This design was run with modified .lib files in place of the original ASAP7 PDK's. Gate delays, capacitances and power were changed (see the excerpt below), so these are not the results of the original ASAP7. The PDK's .lef, .gds and wire RC files are unchanged.

File: src/rtl/memtile_cfg_pkg.sv
// Shared types and register map for the LakeTop memory-tile configuration writer.
package memtile_cfg_pkg;

    localparam int CFG_ADDR_W = 8;
    localparam int CFG_DATA_W = 32;

    typedef enum logic [2:0] {
        CFG_IDLE,
        CFG_WRITE,
        CFG_READ,
        CFG_RWAIT,
        CFG_FLUSH,
        CFG_DONE
    } cfg_state_t;

    // strg_ub address-generator registers, input (agg) and output (tb) sides.
    localparam logic [CFG_ADDR_W-1:0] STRG_UB_IN_DIMENSIONALITY  = 8'h10;
    localparam logic [CFG_ADDR_W-1:0] STRG_UB_IN_STARTING_ADDR   = 8'h11;
    localparam logic [CFG_ADDR_W-1:0] STRG_UB_IN_STRIDE          = 8'h12;
    localparam logic [CFG_ADDR_W-1:0] STRG_UB_IN_RANGE           = 8'h13;
    localparam logic [CFG_ADDR_W-1:0] STRG_UB_OUT_DIMENSIONALITY = 8'h20;
    localparam logic [CFG_ADDR_W-1:0] STRG_UB_OUT_STARTING_ADDR  = 8'h21;
    localparam logic [CFG_ADDR_W-1:0] STRG_UB_OUT_STRIDE         = 8'h22;
    localparam logic [CFG_ADDR_W-1:0] STRG_UB_OUT_RANGE          = 8'h23;

endpackage

File: src/rtl/memtile_cfg_readback_chk.sv
// Readback checker: waits READ_LAT cycles after a config read, compares the
// returned word with the written value and latches the first mismatching address.
module memtile_cfg_readback_chk
    import memtile_cfg_pkg::*;
#(
    parameter int READ_LAT = 1
) (
    input  logic                  clk_i,
    input  logic                  rst_i,
    input  logic                  start_i,
    input  logic [CFG_ADDR_W-1:0] addr_i,
    input  logic [CFG_DATA_W-1:0] exp_i,
    input  logic [CFG_DATA_W-1:0] rdata_i,
    output logic                  fin_o,
    output logic                  err_o,
    output logic [CFG_ADDR_W-1:0] err_addr_o
);

    localparam int LC_W = $clog2(READ_LAT + 1);

    logic [LC_W-1:0]       lcnt_q, lcnt_d;
    logic                  err_q, err_d;
    logic [CFG_ADDR_W-1:0] err_addr_q, err_addr_d;

    always_comb begin
        lcnt_d     = lcnt_q;
        err_d      = err_q;
        err_addr_d = err_addr_q;
        fin_o      = (lcnt_q == LC_W'(1));
        if (start_i) begin
            lcnt_d = LC_W'(READ_LAT);
        end else if (lcnt_q != '0) begin
            lcnt_d = lcnt_q - 1'b1;
        end
        // Only the first mismatch is recorded; later ones leave err_addr alone.
        if (fin_o && (rdata_i != exp_i) && !err_q) begin
            err_d      = 1'b1;
            err_addr_d = addr_i;
        end
    end

    always_ff @(posedge clk_i) begin
        if (rst_i) begin
            lcnt_q     <= '0;
            err_q      <= 1'b0;
            err_addr_q <= '0;
        end else begin
            lcnt_q     <= lcnt_d;
            err_q      <= err_d;
            err_addr_q <= err_addr_d;
        end
    end

    assign err_o      = err_q;
    assign err_addr_o = err_addr_q;

endmodule

File: src/rtl/memtile_config_writer.sv
// Drives host (addr, data) entries onto a memory tile config port, then enables and flushes the tile.
// Define MEMTILE_CFG_READBACK_EN to read back and verify every written register.
module memtile_config_writer
    import memtile_cfg_pkg::*;
#(
    parameter int FLUSH_CYCLES = 4,
    parameter int READ_LAT     = 1
) (
    input  logic                  clk,
    input  logic                  rst,
    input  logic                  req_valid,
    output logic                  req_ready,
    input  logic [CFG_ADDR_W-1:0] req_addr,
    input  logic [CFG_DATA_W-1:0] req_data,
    input  logic                  req_last,
    output logic                  config_en,
    output logic                  config_write,
    output logic                  config_read,
    output logic [CFG_ADDR_W-1:0] config_addr_in,
    output logic [CFG_DATA_W-1:0] config_data_in,
    input  logic [CFG_DATA_W-1:0] config_data_out,
    output logic                  tile_en,
    output logic                  flush,
    output logic                  done,
    output logic                  err,
    output logic [CFG_ADDR_W-1:0] err_addr
);

    localparam int FC_W = $clog2(FLUSH_CYCLES + 1);

    cfg_state_t            state_q, state_d;
    logic [CFG_ADDR_W-1:0] addr_q, addr_d;
    logic [CFG_DATA_W-1:0] data_q, data_d;
    logic                  last_q, last_d;
    logic [FC_W-1:0]       fcnt_q, fcnt_d;

`ifdef MEMTILE_CFG_READBACK_EN
    logic chk_fin;

    memtile_cfg_readback_chk #(
        .READ_LAT (READ_LAT)
    ) u_chk (
        .clk_i      (clk),
        .rst_i      (rst),
        .start_i    (state_q == CFG_READ),
        .addr_i     (addr_q),
        .exp_i      (data_q),
        .rdata_i    (config_data_out),
        .fin_o      (chk_fin),
        .err_o      (err),
        .err_addr_o (err_addr)
    );

    assign config_read = (state_q == CFG_READ);
`else
    logic unused_readback;
    assign unused_readback = (^config_data_out) ^ (READ_LAT > 0);

    assign config_read = 1'b0;
    assign err         = 1'b0;
    assign err_addr    = '0;
`endif

    always_comb begin
        state_d = state_q;
        addr_d  = addr_q;
        data_d  = data_q;
        last_d  = last_q;
        fcnt_d  = fcnt_q;
        case (state_q)
            CFG_IDLE: begin
                if (req_valid) begin
                    addr_d  = req_addr;
                    data_d  = req_data;
                    last_d  = req_last;
                    state_d = CFG_WRITE;
                end
            end
            CFG_WRITE: begin
`ifdef MEMTILE_CFG_READBACK_EN
                state_d = CFG_READ;
`else
                if (last_q) begin
                    state_d = CFG_FLUSH;
                    fcnt_d  = FC_W'(FLUSH_CYCLES);
                end else begin
                    state_d = CFG_IDLE;
                end
`endif
            end
`ifdef MEMTILE_CFG_READBACK_EN
            CFG_READ: begin
                state_d = CFG_RWAIT;
            end
            CFG_RWAIT: begin
                if (chk_fin) begin
                    if (last_q) begin
                        state_d = CFG_FLUSH;
                        fcnt_d  = FC_W'(FLUSH_CYCLES);
                    end else begin
                        state_d = CFG_IDLE;
                    end
                end
            end
`endif
            CFG_FLUSH: begin
                // Counter holds the flush cycles remaining, including this one.
                fcnt_d = fcnt_q - 1'b1;
                if (fcnt_q == FC_W'(1)) begin
                    state_d = CFG_DONE;
                end
            end
            CFG_DONE: begin
                state_d = CFG_DONE;
            end
            default: begin
                state_d = CFG_IDLE;
            end
        endcase
    end

    always_ff @(posedge clk) begin
        if (rst) begin
            state_q <= CFG_IDLE;
            addr_q  <= '0;
            data_q  <= '0;
            last_q  <= 1'b0;
            fcnt_q  <= '0;
        end else begin
            state_q <= state_d;
            addr_q  <= addr_d;
            data_q  <= data_d;
            last_q  <= last_d;
            fcnt_q  <= fcnt_d;
        end
    end

    assign req_ready      = (state_q == CFG_IDLE);
    assign config_en      = (state_q == CFG_WRITE) || (state_q == CFG_READ);
    assign config_write   = (state_q == CFG_WRITE);
    assign config_addr_in = addr_q;
    assign config_data_in = data_q;
    assign flush          = (state_q == CFG_FLUSH);
    assign tile_en        = (state_q == CFG_FLUSH) || (state_q == CFG_DONE);
    assign done           = (state_q == CFG_DONE);

endmodule
File: config.mk
export PLATFORM = asap7
export DESIGN_NAME = memtile_config_writer
export DESIGN_NICKNAME = d
export VERILOG_FILES = /design/src/rtl/memtile_cfg_pkg.sv /design/src/rtl/memtile_cfg_readback_chk.sv /design/src/rtl/memtile_config_writer.sv
export SDC_FILE = /design/constraint.sdc
export NUM_CORES = 1
export LEC_CHECK = 0
export BUFFER_PORTS_ARGS = -buffer_cell BUFx2_ASAP7_75t_R
export CAP_MARGIN = 10
export CORE_UTILIZATION = 27
export CORNER = TC
export DETAILED_ROUTE_END_ITERATION = 10
export GPL_TIMING_DRIVEN = 0
export PLACE_DENSITY = 0.59
export SLEW_MARGIN = 10
export SYNTH_ARGS = -nofsm -noshare
export SYNTH_HDL_FRONTEND = slang
export SYNTH_SLANG_ARGS = --single-unit
export TC_NLDM_LIB_FILES = /design/modified/asap7sc7p5t_AO_RVT_TT_nldm_211120.lib /design/modified/asap7sc7p5t_INVBUF_RVT_TT_nldm_220122.lib /design/modified/asap7sc7p5t_OA_RVT_TT_nldm_211120.lib /design/modified/asap7sc7p5t_SIMPLE_RVT_TT_nldm_211120.lib /design/modified/asap7sc7p5t_SEQ_RVT_TT_nldm_220123.lib
File: constraint.sdc
# times in ps, capacitances in fF
create_clock -name clk -period 260 [get_ports clk]
set_input_delay 78 -clock clk [delete_from_list [all_inputs] [get_ports clk]]
set_output_delay 78 -clock clk [all_outputs]
set_load 2 [all_outputs]
File: asap7_excerpts/config.mk
# Excerpt of asap7/config.mk
# The design's config.mk overrides what is set with ?=.
export DONT_USE_CELLS          = *x1p*_ASAP7* *xp*_ASAP7*
export DONT_USE_CELLS          += SDF* ICG*
export PLACE_DENSITY ?= 0.60
export MIN_ROUTING_LAYER       ?= M2
export MIN_CLK_ROUTING_LAYER   ?= M4
export MAX_ROUTING_LAYER       ?= M7
File: asap7_excerpts/tech.lef
# Excerpt of asap7/lef/asap7_tech_1x_201209.lef
LAYER M2
  TYPE ROUTING ;
  DIRECTION HORIZONTAL ;
  WIDTH 0.018 ;
  PITCH 0.045 0.036 ;
END M2
LAYER M3
  TYPE ROUTING ;
  DIRECTION VERTICAL ;
  PITCH 0.036 ;
  WIDTH 0.018 ;
END M3
LAYER M4
  TYPE ROUTING ;
  DIRECTION HORIZONTAL ;
  PITCH 0.048 ;
  WIDTH 0.024 ;
END M4
LAYER M5
  TYPE ROUTING ;
  DIRECTION VERTICAL ;
  PITCH 0.048 ;
  WIDTH 0.024 ;
END M5
LAYER M6
  TYPE ROUTING ;
  DIRECTION HORIZONTAL ;
  PITCH 0.064 ;
  WIDTH 0.032 ;
END M6
LAYER M7
  TYPE ROUTING ;
  DIRECTION VERTICAL ;
  PITCH 0.064 ;
  WIDTH 0.032 ;
  TYPE ROUTING ;
  DIRECTION VERTICAL ;
END M7
# Excerpt of asap7/lef/asap7sc7p5t_28_R_1x_220121a.lef
SITE asap7sc7p5t
  CLASS CORE ;
  SIZE 0.054 BY 0.270 ;
END asap7sc7p5t
File: asap7_excerpts/setRC.tcl
# Excerpt of asap7/setRC.tcl
# Resistance in kohm and capacitance in fF, per um of wire. Final timing uses extracted values instead.
set_layer_rc -layer M2 -resistance 4.62311E-02 -capacitance 1.84542E-01
set_layer_rc -layer M3 -resistance 3.63251E-02 -capacitance 1.53955E-01
set_layer_rc -layer M4 -resistance 2.03083E-02 -capacitance 1.89434E-01
set_layer_rc -layer M5 -resistance 1.93005E-02 -capacitance 1.71593E-01
set_layer_rc -layer M6 -resistance 1.18619E-02 -capacitance 1.76146E-01
set_layer_rc -layer M7 -resistance 1.25311E-02 -capacitance 1.47030E-01
set_wire_rc -signal -resistance 3.23151E-02 -capacitance 1.73323E-01
set_wire_rc -clock -resistance 5.13971E-02 -capacitance 1.44549E-01
File: asap7_excerpts/modified/cells.lib
/* Modified .lib (not the original ASAP7 values) */
/* An excerpt, not the whole library; the values are the modified ones that the flow read. Cells:
   for some kinds of gate, the type with the most instances after synthesis of the first run. It
   also covers part of the worst setup path after layout of the first run. Some of that path's arcs
   have their delay table, with only the index points near the path's slews and loads. The other
   tables are samples, cut to their first index points. All files have the units and conditions of
   the first. Other cells, attributes and tables are omitted. */
/* /design/modified/asap7sc7p5t_AO_RVT_TT_nldm_211120.lib (modified) */
library (asap7sc7p5t_AO_RVT_TT_nldm_211120) {
  delay_model : table_lookup;
  capacitive_load_unit (1,ff);
  leakage_power_unit : "1pW";
  time_unit : "1ps";
  voltage_unit : "1V";
  input_threshold_pct_fall : 50;
  input_threshold_pct_rise : 50;
  nom_voltage : 0.7;
  output_threshold_pct_fall : 50;
  output_threshold_pct_rise : 50;
  slew_lower_threshold_pct_fall : 10;
  slew_lower_threshold_pct_rise : 10;
  slew_upper_threshold_pct_fall : 90;
  slew_upper_threshold_pct_rise : 90;
  lu_table_template (delay_template_7x7_x1) {
    variable_1 : input_net_transition;
    variable_2 : total_output_net_capacitance;
  }
  cell (AOI211x1_ASAP7_75t_R) {
    area : 0.17496;
    leakage_power () {
      value : 44.0358;
    }
    pin (Y) {
      direction : output;
      function : "(!A1 * !B * !C) + (!A2 * !B * !C)";
      max_capacitance : 46.08;
      timing () {
        related_pin : "A1";
        timing_sense : negative_unate;
        timing_type : combinational;
        cell_rise (delay_template_7x7_x1) {
          index_1 ("5, 10");
          index_2 ("0.72, 1.44");
          values ( \
            "9.03387, 11.8874", \
            "9.91991, 12.7811" \
          );
        }
      }
    }
    pin (A1) {
      direction : input;
      capacitance : 1.0924;
    }
    pin (A2) {
      direction : input;
      capacitance : 1.20373;
    }
    pin (B) {
      direction : input;
      capacitance : 1.17129;
    }
    pin (C) {
      direction : input;
      capacitance : 1.28237;
    }
  }
}
/* /design/modified/asap7sc7p5t_INVBUF_RVT_TT_nldm_220122.lib (modified) */
library (asap7sc7p5t_INVBUF_RVT_TT_nldm_211120) {
  lu_table_template (delay_template_7x7_x1) {
    variable_1 : input_net_transition;
    variable_2 : total_output_net_capacitance;
  }
  power_lut_template (power_template_7x7_x1) {
    variable_1 : input_transition_time;
    variable_2 : total_output_net_capacitance;
  }
  cell (BUFx6f_ASAP7_75t_R) {
    area : 0.1458;
    leakage_power () {
      value : 302.861;
    }
    pin (Y) {
      direction : output;
      function : "A";
      max_capacitance : 184.32;
      timing () {
        related_pin : "A";
        timing_sense : positive_unate;
        timing_type : combinational;
        cell_fall (delay_template_7x7_x1) {
          index_1 ("5, 10");
          index_2 ("2.88, 5.76");
          values ( \
            "16.9657, 19.3716", \
            "18.9238, 21.3317" \
          );
        }
      }
      internal_power () {
        related_pin : "A";
        rise_power (power_template_7x7_x1) {
          index_1 ("5, 10, 20");
          index_2 ("2.88, 5.76");
          values ( \
            "0.405582, 0.423955", \
            "0.397233, 0.414286", \
            "0.385537, 0.39975" \
          );
        }
      }
    }
    pin (A) {
      direction : input;
      capacitance : 1.16678;
    }
  }
  cell (INVx1_ASAP7_75t_R) {
    area : 0.04374;
    leakage_power () {
      value : 28.6489;
    }
    pin (Y) {
      direction : output;
      function : "!A";
      max_capacitance : 46.08;
    }
    pin (A) {
      direction : input;
      capacitance : 0.650924;
    }
  }
  cell (INVx3_ASAP7_75t_R) {
    area : 0.0729;
    pin (Y) {
      direction : output;
      function : "!A";
      max_capacitance : 92.16;
      timing () {
        related_pin : "A";
        timing_sense : negative_unate;
        timing_type : combinational;
        cell_fall (delay_template_7x7_x1) {
          index_1 ("10, 20");
          index_2 ("1.44, 2.88");
          values ( \
            "4.56574, 5.9254", \
            "5.95411, 7.80134" \
          );
        }
      }
    }
    pin (A) {
      direction : input;
      capacitance : 1.8552;
    }
  }
}
/* /design/modified/asap7sc7p5t_OA_RVT_TT_nldm_211120.lib (modified) */
library (asap7sc7p5t_OA_RVT_TT_nldm_211120) {
  lu_table_template (delay_template_7x7_x1) {
    variable_1 : input_net_transition;
    variable_2 : total_output_net_capacitance;
  }
  power_lut_template (power_template_7x7_x1) {
    variable_1 : input_transition_time;
    variable_2 : total_output_net_capacitance;
  }
  cell (OA211x2_ASAP7_75t_R) {
    area : 0.11664;
    leakage_power () {
      value : 145.77;
    }
    pin (Y) {
      direction : output;
      function : "(A1 * B * C) + (A2 * B * C)";
      max_capacitance : 92.16;
      timing () {
        related_pin : "A1";
        timing_sense : positive_unate;
        timing_type : combinational;
        cell_rise (delay_template_7x7_x1) {
          index_1 ("5, 10");
          index_2 ("1.44, 2.88");
          values ( \
            "17.453, 20.2305", \
            "18.3877, 21.1688" \
          );
        }
      }
      internal_power () {
        related_pin : "C";
        when : "(!A1 * A2 * B)";
        rise_power (power_template_7x7_x1) {
          index_1 ("5, 10");
          index_2 ("1.44, 2.88, 5.76");
          values ( \
            "0.107646, 0.111182, 0.1157", \
            "0.106519, 0.110134, 0.114962" \
          );
        }
      }
    }
    pin (A1) {
      direction : input;
      capacitance : 0.468568;
    }
    pin (A2) {
      direction : input;
      capacitance : 0.496232;
    }
    pin (B) {
      direction : input;
      capacitance : 0.37806;
    }
    pin (C) {
      direction : input;
      capacitance : 0.388276;
    }
  }
}
/* /design/modified/asap7sc7p5t_SIMPLE_RVT_TT_nldm_211120.lib (modified) */
library (asap7sc7p5t_SIMPLE_RVT_TT_nldm_211120) {
  lu_table_template (delay_template_7x7_x1) {
    variable_1 : input_net_transition;
    variable_2 : total_output_net_capacitance;
  }
  cell (AND2x2_ASAP7_75t_R) {
    area : 0.08748;
    leakage_power () {
      value : 70.3994;
    }
    pin (Y) {
      direction : output;
      function : "(A * B)";
      max_capacitance : 92.16;
    }
    pin (A) {
      direction : input;
      capacitance : 0.662157;
    }
    pin (B) {
      direction : input;
      capacitance : 0.721061;
    }
  }
  cell (AND2x4_ASAP7_75t_R) {
    area : 0.1458;
    pin (Y) {
      direction : output;
      function : "(A * B)";
      max_capacitance : 184.32;
      timing () {
        related_pin : "A";
        timing_sense : positive_unate;
        timing_type : combinational;
        cell_fall (delay_template_7x7_x1) {
          index_1 ("5, 10");
          index_2 ("2.88, 5.76, 11.52");
          values ( \
            "21.2211, 24.611, 30.4196", \
            "23.1424, 26.5393, 32.3498" \
          );
        }
      }
    }
    pin (A) {
      direction : input;
      capacitance : 1.40126;
    }
    pin (B) {
      direction : input;
      capacitance : 1.35139;
    }
  }
  cell (NAND2x1_ASAP7_75t_R) {
    area : 0.08748;
    leakage_power () {
      value : 81.1996;
    }
    pin (Y) {
      direction : output;
      function : "(!A) + (!B)";
      max_capacitance : 46.08;
      timing () {
        related_pin : "A";
        timing_sense : negative_unate;
        timing_type : combinational;
        cell_rise (delay_template_7x7_x1) {
          index_1 ("5, 10");
          index_2 ("0.72, 1.44, 2.88");
          values ( \
            "8.19791, 10.5396, 15.107", \
            "9.55307, 11.9717, 16.5238" \
          );
        }
      }
    }
    pin (A) {
      direction : input;
      capacitance : 1.02979;
    }
    pin (B) {
      direction : input;
      capacitance : 1.02994;
    }
  }
  cell (NOR2x1_ASAP7_75t_R) {
    area : 0.08748;
    leakage_power () {
      value : 38.5695;
    }
    pin (Y) {
      direction : output;
      function : "(!A * !B)";
      max_capacitance : 46.08;
      timing () {
        related_pin : "A";
        timing_sense : negative_unate;
        timing_type : combinational;
        cell_rise (delay_template_7x7_x1) {
          index_1 ("5, 10");
          index_2 ("0.72, 1.44, 2.88");
          values ( \
            "5.50771, 7.17269, 10.4527", \
            "6.40001, 8.07812, 11.3752" \
          );
        }
      }
    }
    pin (A) {
      direction : input;
      capacitance : 1.30177;
    }
    pin (B) {
      direction : input;
      capacitance : 1.32233;
    }
  }
  cell (OR3x1_ASAP7_75t_R) {
    area : 0.08748;
    leakage_power () {
      value : 47.4175;
    }
    pin (Y) {
      direction : output;
      function : "(A) + (B) + (C)";
      max_capacitance : 46.08;
      timing () {
        related_pin : "A";
        timing_sense : positive_unate;
        timing_type : combinational;
        cell_rise (delay_template_7x7_x1) {
          index_1 ("5, 10, 20");
          index_2 ("0.72, 1.44");
          values ( \
            "9.31329, 11.4555", \
            "10.4863, 12.6244", \
            "12.4988, 14.6421" \
          );
        }
      }
    }
    pin (A) {
      direction : input;
      capacitance : 0.774877;
    }
    pin (B) {
      direction : input;
      capacitance : 0.724511;
    }
    pin (C) {
      direction : input;
      capacitance : 0.724886;
    }
  }
  cell (TIELOx1_ASAP7_75t_R) {
    area : 0.04374;
    leakage_power () {
      value : 1.2748;
    }
    pin (L) {
      direction : output;
      function : "0";
    }
  }
}
/* /design/modified/asap7sc7p5t_SEQ_RVT_TT_nldm_220123.lib (modified) */
library (asap7sc7p5t_SEQ_RVT_TT_nldm_220123) {
  lu_table_template (delay_template_7x7) {
    variable_1 : input_net_transition;
    variable_2 : total_output_net_capacitance;
  }
  power_lut_template (passive_power_template_7x1) {
    variable_1 : input_transition_time;
  }
  cell (DFFHQNx1_ASAP7_75t_R) {
    area : 0.2916;
    leakage_power () {
      value : 158.519;
    }
    pin (QN) {
      direction : output;
      function : "IQN";
      max_capacitance : 46.08;
      timing () {
        related_pin : "CLK";
        timing_sense : non_unate;
        timing_type : rising_edge;
        cell_rise (delay_template_7x7) {
          index_1 ("20, 40");
          index_2 ("0.72, 1.44");
          values ( \
            "49.2761, 53.9119", \
            "54.4069, 59.0448" \
          );
        }
      }
    }
    pin (CLK) {
      direction : input;
      capacitance : 0.493725;
      internal_power () {
        when : "(!D * !QN)";
        fall_power (passive_power_template_7x1) {
          index_1 ("5, 10, 20");
          values ( \
            "0.304134, 0.302315, 0.299188" \
          );
        }
      }
    }
    pin (D) {
      direction : input;
      capacitance : 0.581175;
    }
    ff (IQN,IQNN) {
      clocked_on : "CLK";
      next_state : "!D";
    }
  }
}
(results with the modified .lib)
Yosys cells after proc, flatten, opt, wreduce, memory -nomap -nowiden
Cells that the tools add are included.
- $add $sub $neg: 1
- equality and inequality tests: 8
- multiplexer cells: 6
- reductions and logical operators: 7
- operator list (cell ; number):
    3-bit two-way mux ; 4
    3-bit one-hot mux with 4 select lines ; 1
    3-bit by 1-bit == test with 1-bit output (second input constant) ; 2
    3-bit == test (second input constant) ; 2
    3-bit one-hot mux with 2 select lines ; 1
    2-bit AND reduction ; 3
    2-bit by 1-bit inequality test with 1-bit output (second input constant) ; 2
    3-bit by 2-bit == test with 1-bit output (second input constant) ; 1
    3-bit logical NOT ; 1
    3-bit by 1-bit subtractor with 3-bit output (second input constant) ; 1
    1-bit logical OR ; 2
    2-bit inequality test (second input constant) ; 1
    2-bit nonzero test ; 1
- flip-flop bits (word level): 47

Longest topological paths before layout
Gate-level depths: netlist of the first run.
- depth in word-level cells: 3
- depth in mapped cells: 6
- depth with buffers taken out: 3

Worst setup path after synthesis of the first run
No wires, ideal clock.
- kind: register to output
- from: register state_q[0]
- to: output config_write
- arrival: 135.9 ps
- data required time: 182.0 ps
- slack: 46.1 ps
- stages on the path, launching flop included: 5
- cells stage by stage: DFFHQNx1 BUFx6f INVx1 AND2x2 BUFx2
- longest elaborated chain between the ends: 1
- ends and longest elaborated chain (element ; line ; source):
    start, declared ; memtile_config_writer.sv:31 ; cfg_state_t state_q, state_d;
    start signal, assigned ; memtile_config_writer.sv:130 ; state_q <= state_d;
    3-bit by 1-bit == test with 1-bit output ; memtile_config_writer.sv:140 ; assign config_write = (state_q == CFG_WRITE);
    end, declared ; memtile_config_writer.sv:17 ; output logic config_write,
Every way passes these cells.

Worst setup path after layout of the first run
Same ends and word-level chain as after synthesis.

Use of the excerpt's cells after synthesis of the first run
- instances and area (library cell ; number ; area of all instances (µm²)):
    DFFHQNx1 ; 46 ; 13.414
    BUFx6f ; 45 ; 6.561
    NAND2x1 ; 44 ; 3.849
    INVx1 ; 44 ; 1.925
    OA211x2 ; 42 ; 4.899
    AND2x2 ; 3 ; 0.262
    AOI211x1 ; 2 ; 0.350
    NOR2x1 ; 2 ; 0.175
    OR3x1 ; 2 ; 0.175
    TIELOx1 ; 1 ; 0.044
    other types (10) ; 35 ; 3.033
    all cells ; 266 ; 34.686

Cell delays on the worst setup path of the routed design of the first run
Extracted parasitics: loads include the wires, and delays are computed at the effective capacitance, not at the whole load.
- kind: register to output
- clock arrival at the launching flip-flop: 62.2 ps
- arc by arc (library cell ; pins ; edges ; wire delay to the input (ps) ; input slew (ps) ; output load (fF) ; cell delay (ps) ; output arrival (ps)):
    DFFHQNx1 ; CLK to QN ; rise to rise ; 0.0 ; 28.7 ; 1.18 ; 54.5 ; 116.7
    BUFx6f ; A to Y ; rise to rise ; 0.0 ; 20.9 ; 4.68 ; 22.8 ; 139.5
    INVx3 ; A to Y ; rise to fall ; 0.6 ; 12.7 ; 2.23 ; 5.7 ; 145.7
    AND2x4 ; A to Y ; fall to fall ; 0.2 ; 6.2 ; 2.18 ; 20.8 ; 166.7
    BUFx6f ; A to Y ; fall to fall ; 0.4 ; 9.6 ; 1.19 ; 17.3 ; 184.4
    BUFx6f ; A to Y ; fall to fall ; 0.1 ; 6.4 ; 2.11 ; 16.8 ; 201.3
- arrival: 201.5 ps
- data required time: 182.0 ps
- slack: -19.5 ps

(results with the modified .lib)
==> results of run 1 <==
-- cell usage after synthesis --
cell type	n	area [um2]
DFFHQNx1	46	13.4
NAND2x1	44	3.85
BUFx6f	45	6.56
BUFx2	23	1.68
AOI21x1	1	0.117
INVx2	1	0.0583
NOR2x1	2	0.175
OAI21x1	1	0.117
INVx1	44	1.92
BUFx3	1	0.0875
AND4x1	2	0.204
OA211x2	42	4.90
OR3x1	2	0.175
AOI211x1	2	0.350
AO21x1	2	0.175
NAND3x2	1	0.292
OA21x2	2	0.204
AND2x2	3	0.262
TIELOx1	1	0.0437
OR4x1	1	0.102
-- worst max-delay path, cell delays in order, from the launching register on --
cell	delay, ps
DFFHQNx1	54
BUFx6f	23
INVx3	6
AND2x4	21
BUFx6f	17
BUFx6f	17
-- per-stage QoR --
step	area (um2)	hold WS, ps	cells
after CTS	46.1	22.9	461
after detailed placement	44.0	68.4	446
after floorplan	35.1	64.0	275
after global routing	46.3	19.5	462
final	46.3	24.6	462
after global placement	44.0	69.3	446
-- layout make-up --
cell class | instances | area (um2)
fill | 636 | 78.6
multi-input combinational | 105 | 11.1
sequential | 46 | 13.4
buffer | 69 | 8.40
timing repair buffer | 97 | 7.79
tie | 10 | 0.437
clock inverter | 1 | 0.0583
inverter | 45 | 2.03
clock buffer | 7 | 0.700
tap | 82 | 2.39
-- worst paths after layout --
path | slack (ps) | from | endpoint | cells past startpoint
max reg2reg | 11 | state_q[0] | config_data_in[25] | 7
max | -20 | state_q[0] | config_write | 5
min | 25 | rst | fcnt_q[0] | 2
min reg2reg | 67 | last_q | state_q[2] | 2
-- flip-flops by register name, indices dropped and copies added (netlist names) --
| signal | cells |
|---|---|
| state_q | 2 |
| fcnt_q | 3 |
| config_data_in | 32 |
| config_addr_in | 8 |
| last_q | 1 |
-- power by group through the flow --
| stage | clock (W) | sequential [W] | combinational [W] |
|---|---|---|---|
| 4_1_cts | 0.000113 | 0.000136 | 0.000148 |
| 3_3_place_gp | 0 | 0.000140 | 0.000140 |
| 3_5_place_dp | 0 | 0.000140 | 0.000140 |
| 2_1_floorplan | 0 | 0.000139 | 0.000105 |
| 6_report | 0.000109 | 0.000136 | 0.000147 |
| 5_1_grt | 0.000119 | 0.000137 | 0.000155 |
-- timing repair --
action,in CTS,in global routing
pin swaps,2,0
endpoints found under the setup margin,5,6
hold buffers,0,0
setup buffers,7,1
gates resized for setup,18,2
-- cell families after synthesis --
group,count (synthesis)
AOI/OAI and AO/OA,50
other,1
buffers and inverters,114
DFF,46
and+or+nand+nor,55
-- per-layer routing --
| metal | global-route usage, % | vias to the layer above |
|---|---|---|
| M1 | - | 1000 |
| M2 | 10.6 | 1163 |
| M3 | 8.78 | 146 |
| M4 | 2.46 | 66 |
| M5 | 2.62 | 0 |
| M6 | 0 | 0 |
| M7 | 0 | - |
==> summary.md, run 1 <==
| Metric | Value |
|---|---|
| Post-synthesis instance area | 34.7 um2 |
| Std-Cell Rows | 41 |
| Count of H-tree levels built during CTS | 2 |
| Critical Path End Type | output port |
| Failing checks | setup timing |
| Die boundary width | 13.3 um |
| Setup Viol. Count Final | 5 |
| Portion of the post-synthesis area used by sequential elements | 38.7% |
| Final RePlAce weighted congestion | 0.508 |
| Clock root cell | BUFx4 |
| Post-synthesis cell count | 266 |
| Warning count from the yosys run | 1 |
| Final routed wirelength across all metal layers | 705 um |
| Maximum fanout along the worst path | 2 |
| Router iterations before antenna repair | 3 |
| Main combinational cell family by area after synthesis | buffers and inverters |
| Internal power summed over all cells | 0.000240 W |
| Net switching power | 0.000152 W |
| Period Utilization, post-route | 108% |
| FF+latch count, synth | 46 |
| Share of layout cells above drive strength 1 | 58.9% |
| Adder-cell area share of the yosys netlist | 0% |
| Shortest clock period the worst path allows after layout | 280 ps |
| Final routed wire length divided by cell count | 1.53 um |
| Leading cell type in the layout, fill and taps excluded | BUFx2 |
| Vias | 2375 |
| Wire length on M4 | 62 um |
| Global-route wire length before repair | 1100 um |
| Clock slew seen by the registers of the worst setup and hold paths | 29 ps |
| Parity-gate share of the synthesized area counting xor and xnor cells | 0% |
| Via count of the first global-routing pass | 2364 |
| Synthesis-to-finish area growth | 33.5% |
| M2 layer wirelength in the final routing | 289 um |
| CTS sink cnt | 46 |
| Clock Skews | 4.30 ps |
| Starting utilization of the core area | 27.8% |
| Area of the die | 178 um2 |
| Clock share of power | 27.9% |
| Power Total | 0.000392 W |
| Result of the run | complete, but fails checks |
| Maximum VDD drop | 3.63 mV |
| Data required time at the worst endpoint | 182 ps |
| Antenna fix cells | 0 |
| Per-instance average area after synthesis | 0.130 um2 |
| Count of buffers inserted at the top-level ports | 89 |
| Total clock buffers created by CTS | 5 |
| Worst setup slack after layout | -19.5 ps |
| RSZ-0062 raised after global routing | yes |
| Highest signal layer in the routed design | M5 |
| Worst-case clock buffer depth | 2 |
| Distinct cell type count of the synthesized netlist | 20 |
| Register share of total power | 34.7% |
| Total Negative Setup Slacks | -69.1 ps |
| Detailed Place HPWL | 526 um |
| Pre-CTS setup slack | 27.4 ps |
| Global-route congestion overflow total | 0 |
| Pleak | 34.8 nW |
| Critical path start-end classification | flip-flop to output port |
| Highest attainable clock frequency | 3580 MHz |
| Clk Latency, worst-skew pair | 63 ps |
| CP Launch Type | flip-flop |
| Count of endpoints failing hold in the final timing report | 0 |
| Hold Crit Class | input pin to flip-flop |
| All-layer global routing usage | 4.93% |
| Compound-cell area share of the yosys netlist | 16.9% |
| Die extent in y | 13.3 um |
| Area share of and/or/nand/nor cells after synthesis | 14.6% |
| Share of the core filled with cells | 37.1% |
| Count of pins on the block boundary | 132 |
| Most frequent cells in the layout | 107 x BUFx2, 52 x BUFx6f, 46 x DFFHQNx1 |
| TritonCTS clock tree | built |
| Std-Cell Core Area | 125 um2 |
| Final ANT Viol Nets | 0 |
| Number of max-cap violations | 0 |
| Detailed-route DRC error count | 0 |
| Pin count of the biggest net entering global routing | 14 |
| Power share of the combinational group | 37.5% |
| Initial drt markers | 45 |
| Via density | 5.14 |
| Max-slew violation count | 0 |
| Worst Tran Pin Value | 48.6 ps |
| Switching fraction of total power | 38.8% |
| Headroom to the max-slew limit | 84.8% |
| Arrival time at the worst endpoint | 202 ps |
| M3 WL | 296 um |
| Power per cell area | 8460 nW/um2 |
| Net count reported at finish | 455 |
Power figures use the tool's default switching activity.
==> inputs of run 2 (changes only) <==
- CORE_ASPECT_RATIO: not set -> 0.6
- RECOVER_POWER: not set -> 100
(results with the modified .lib)
==> run 2 against run 1 <==
The run still ends with setup timing unresolved; register-to-register slack about the same; cell area decreased by 1.3%; maximum frequency increased by 0.15%; sequential share of layout area increased by 0.39 points; die area increased by 0.83%; largest cell class unchanged; largest power group unchanged.
==> summary.md, run 2 (same netlist as run 1, synthesis figures left out) <==
| Metric | Value |
|---|---|
| Result of the run | complete, but fails checks |
| Failing checks | setup timing |
| Via density | 5.40 |
| Router iterations before antenna repair | 2 |
| Final routed wirelength across all metal layers | 729 um |
| Clock slew seen by the registers of the worst setup and hold paths | 30 ps |
| Total clock buffers created by CTS | 5 |
| Count of endpoints failing hold in the final timing report | 0 |
| Worst setup slack after layout | -19.1 ps |
| Initial drt markers | 50 |
| Final ANT Viol Nets | 0 |
| Leading cell type in the layout, fill and taps excluded | BUFx2 |
| Vias | 2398 |
| Count of pins on the block boundary | 132 |
| Area of the die | 179 um2 |
| Total Negative Setup Slacks | -64.8 ps |
| Std-Cell Rows | 32 |
| Shortest clock period the worst path allows after layout | 279 ps |
| Pin count of the biggest net entering global routing | 14 |
| Std-Cell Core Area | 126 um2 |
| TritonCTS clock tree | built |
| RSZ-0062 raised after global routing | yes |
| All-layer global routing usage | 5.03% |
| Pre-CTS setup slack | 25.8 ps |
| Number of filler instances in the final layout | 619 |
| Most frequent cells in the layout | 104 x BUFx2, 53 x BUFx6f, 46 x DFFHQNx1 |
| Worst Tran Pin Value | 54.1 ps |
| Via count of the first global-routing pass | 2374 |
| Global-route wire length before repair | 1140 um |
| Number of buffers added to fix hold violations after cts | 0 |
| CP Launch Type | flip-flop |
| Arrival time at the worst endpoint | 201 ps |
| Highest attainable clock frequency | 3580 MHz |
| Max reg flops | 32 |
| Critical path start-end classification | flip-flop to output port |
| Clk Latency, worst-skew pair | 62 ps |
| Count of H-tree levels built during CTS | 2 |
| Worst-case clock buffer depth | 2 |
| Setup Viol. Count Final | 5 |
| Net count reported at finish | 455 |
| CTS sink cnt | 46 |
| Data required time at the worst endpoint | 182 ps |
| Detailed Place HPWL | 542 um |
| Final RePlAce weighted congestion | 0.533 |
| Share of the core filled with cells | 36.3% |
| Power per cell area | 8590 nW/um2 |
| Clock Skews | 4.11 ps |
| Hold Crit Class | input pin to flip-flop |
| Max-slew violation count | 0 |
| Pleak | 34.6 nW |
| Global-route congestion overflow total | 0 |
| Die extent in y | 10.8 um |
| Clock root cell | BUFx4 |
| Period Utilization, post-route | 107% |
| Starting utilization of the core area | 27.5% |
| Headroom to the max-slew limit | 83.1% |
| Maximum VDD drop | 2.07 mV |
| Die boundary width | 16.6 um |
| Maximum fanout along the worst path | 3 |
| Final routed wire length divided by cell count | 1.64 um |
| Antenna fix cells | 0 |
| Synthesis-to-finish area growth | 31.7% |
| Critical Path End Type | output port |
| Share of layout cells above drive strength 1 | 58.9% |
| Number of max-cap violations | 0 |
| Count of buffers inserted at the top-level ports | 89 |
| Detailed-route DRC error count | 0 |
run 2: timing repair:
item | 4_1_cts | 5_1_grt
setup buffers | 8 | 0
resized for setup | 18 | 6
gates cloned | 0 | 0
pin swaps | 2 | 0
setup endpoints to repair | 5 | 19
run 2: path summary, 6_finish.rpt:
kind	start	end	slack (ps)	cells past startpoint
max	state_q[0]	config_write	-19	5
min	rst	state_q[0]	24	2
max reg2reg	state_q[0]	config_data_in[5]	11	8
min reg2reg	last_q	state_q[2]	68	2
run 2: power breakdown:
group	switching [W]	internal (W)	total, W
Clock	0.0000714	0.0000378	0.000109
Combinational	0.0000683	0.0000789	0.000147
Sequential	0.0000133	0.000123	0.000136
Total	0.000153	0.000240	0.000393
run 2: worst max-delay path: stages, from the launching register on:
cell and delay, ps:
DFFHQNx1 55, BUFx6f 23, INVx3 6, AND2x4 20, BUFx6f 17, BUFx6f 17
run 2: per-layer routing:
layer | track usage (%) | vias up | routed length (um)
M5 | 1.91 | 0 | 42
M3 | 8.11 | 144 | 269
M7 | 0 | - | 0
M6 | 0 | 0 | 0
M2 | 11.7 | 1201 | 337
M1 | - | 1000 | -
M4 | 3.06 | 53 | 80
run 2: area by class of cell:
| class | count | area, um2 | area share, % |
|---|---|---|---|
| Sequential cell | 46 | 13.4 | 29.4 |
| Inverter | 45 | 2.01 | 4.40 |
| Timing Repair Buffer | 97 | 7.67 | 16.8 |
| Tie cell | 10 | 0.437 | 0.957 |
| Buffer | 69 | 8.44 | 18.5 |
| Tap cell | 64 | 1.87 | 4.08 |
| Multi-Input combinational cell | 105 | 11.1 | 24.3 |
| Clock inverter | 1 | 0.0583 | 0.128 |
| Clock buffer | 7 | 0.700 | 1.53 |
run 2: stage by stage:
stage | total power, W | cell area (um2) | instances | hold WS (ps)
after CTS | 0.000396 | 45.5 | 444 | 22.3
final | 0.000393 | 45.7 | 444 | 23.9
after global routing | 0.000411 | 45.7 | 444 | 21.8
after global placement | 0.000281 | 43.4 | 428 | 69.0
after detailed placement | 0.000281 | 43.4 | 428 | 68.4
after floorplan | 0.000245 | 35.1 | 275 | 64.0
==> inputs of run 3 (changes only) <==
- SETUP_SLACK_MARGIN: not set -> 20.0
- SKIP_LAST_GASP: not set -> 1
(results with the modified .lib)
==> run 3 against run 2 <==
The run still ends with setup timing unresolved; hold slack barely moved; clock skew rose by 0.20 ps; largest power group unchanged; register-to-register slack got worse by 6 ps; global-route usage hardly changed; critical path type unchanged; wire length up 2.9%.
==> summary.md, run 3 (same netlist as run 1, synthesis figures left out) <==
| Metric | Value |
|---|---|
| Arrival time at the worst endpoint | 202 ps |
| All-layer global routing usage | 5.01% |
| Final ANT Viol Nets | 0 |
| Worst-case clock buffer depth | 2 |
| Max-slew violation count | 0 |
| Number of cells on the worst reg-to-reg path | 8 |
| Final routed wire length divided by cell count | 1.66 um |
| Detailed-route DRC error count | 0 |
| Most Frequent Cell on Critical Path | BUFx6f |
| Maximum VDD drop | 2.09 mV |
| RSZ-0062 raised after global routing | yes |
| Result of the run | complete, but fails checks |
| Number of filler instances in the final layout | 624 |
| Headroom to the max-slew limit | 83.2% |
| Initial drt markers | 37 |
| Worst Min Path Start | rst |
| Die extent in y | 10.8 um |
| Share of layout cells above drive strength 1 | 59.6% |
| Clock root cell | BUFx4 |
| Worst hold path stage count | 2 |
| Cell breakdown of the critical path | BUFx6f, AND2x4, BUFx6f, BUFx6f |
| Global-route wire length before repair | 1130 um |
| Std-Cell Rows | 32 |
| Maximum fanout along the worst path | 5 |
| Critical Path End Type | output port |
| Setup Viol. Count Final | 5 |
| Clock Skews | 4.31 ps |
| Count of buffers inserted at the top-level ports | 89 |
| Maximum cell stage delay along the critical path | 54 ps |
| Clock share of power | 27.5% |
| Hold Crit Class | input pin to flip-flop |
| Startpoint of the worst-slack reg-to-reg timing path | state_q[0] |
| Power Total | 0.000399 W |
| Pin count of the biggest net entering global routing | 14 |
| Highest attainable clock frequency | 3570 MHz |
| Starting utilization of the core area | 27.5% |
| Final routed wirelength across all metal layers | 750 um |
| Final RePlAce weighted congestion | 0.533 |
| Failing checks | setup timing |
| Max reg flops | 32 |
| Net count reported at finish | 464 |
| Clk Latency, worst-skew pair | 62 ps |
| Area of the die | 179 um2 |
| Global-route congestion overflow total | 0 |
| Via count of the first global-routing pass | 2378 |
| Slowest cell on the critical path | DFFHQNx1 |
| CP Launch Type | flip-flop |
| Worst Tran Pin Value | 53.9 ps |
| Detailed Place HPWL | 542 um |
| Data required time at the worst endpoint | 182 ps |
| Die boundary width | 16.6 um |
| Router iterations before antenna repair | 3 |
| Launch point of the critical path | state_q[2] |
| Number of max-cap violations | 0 |
| Switching fraction of total power | 39.0% |
| CTS sink cnt | 46 |
| Total clock buffers created by CTS | 5 |
| Power per cell area | 8550 nW/um2 |
| Power share of the combinational group | 38.4% |
| Number of buffer and inverter instances along the worst setup path | 3 |
| Stages on worst setup path | 4 |
| Internal power summed over all cells | 0.000243 W |
| Register share of total power | 34.1% |
| Synthesis-to-finish area growth | 34.6% |
| Antenna fix cells | 0 |
| Post-route worst hold slack | 23.9 ps |
| Net switching power | 0.000156 W |
| Worst setup slack after layout | -19.8 ps |
| Critical path start-end classification | flip-flop to output port |
| Shortest clock period the worst path allows after layout | 280 ps |
| Period Utilization, post-route | 108% |
| Most frequent cells in the layout | 107 x BUFx2, 53 x BUFx6f, 46 x DFFHQNx1 |
| Std-Cell Core Area | 126 um2 |
| Total Negative Setup Slacks | -73.2 ps |
| Count of pins on the block boundary | 132 |
| CP top delay family | buffers and inverters |
| Vias | 2423 |
| Count of H-tree levels built during CTS | 2 |
| Number of buffers added to fix hold violations after cts | 0 |
| TritonCTS clock tree | built |
| Leading cell type in the layout, fill and taps excluded | BUFx2 |
| Count of endpoints failing hold in the final timing report | 0 |
| Via density | 5.35 |
| Pleak | 35.3 nW |
| Clock slew seen by the registers of the worst setup and hold paths | 30 ps |
## run 3: cell types whose count changed in the layout (fill, tap and decap cells not counted), sizes merged
cell and delta:
BUF +8, NAND3 +1
## run 3: worst paths after layout
kind	endpoint	slack (ps)
worst max-delay path	config_write	-20
worst min-delay path	state_q[0]	24
worst max register to register	config_data_in[23]	5
worst min register to register	state_q[2]	68
## run 3: routing by layer
layer | routed length, um | track usage [%]
M5 | 42 | 1.91
M7 | 0 | 0
M6 | 0 | 0
M2 | 354 | 11.7
M3 | 280 | 8.13
M4 | 73 | 2.93
## run 3: cell type report
class | count | area [um2] | area share [%]
plain buffers | 69 | 8.47 | 18.2
inverters | 45 | 2.03 | 4.34
clock buffers | 7 | 0.700 | 1.50
well taps | 64 | 1.87 | 4.00
clock inverters | 1 | 0.0583 | 0.125
multi-input cells | 106 | 11.3 | 24.1
flip-flops and latches | 46 | 13.4 | 28.7
tie cells | 10 | 0.437 | 0.937
repair buffers | 105 | 8.44 | 18.1
## run 3: stage by stage
step           instance area [um2]  util, %  cells  setup WS [ps]
2_1_floorplan                 35.1        -    275           46.1
3_3_place_gp                  43.4     34.5    428           27.7
3_5_place_dp                  43.4     34.5    428           25.8
4_1_cts                       45.4     36.1    444          -23.2
5_1_grt                       46.7     37.0    453          -28.1
6_report                      46.7     37.0    453          -19.8
## run 3: repair_timing
item / CTS / global route
setup endpoints to repair: 6 / 47
resized for setup: 17 / 22
pin swaps: 1 / 2
setup buffers: 8 / 5
gates cloned: 0 / 4
## run 3: power by group through the flow
stage	logic, W	registers, W	clock network (W)
final	0.000153	0.000136	0.000110
after global placement	0.000140	0.000141	0
after floorplan	0.000105	0.000139	0
after detailed placement	0.000141	0.000141	0
after global routing	0.000162	0.000137	0.000118
after CTS	0.000147	0.000136	0.000112
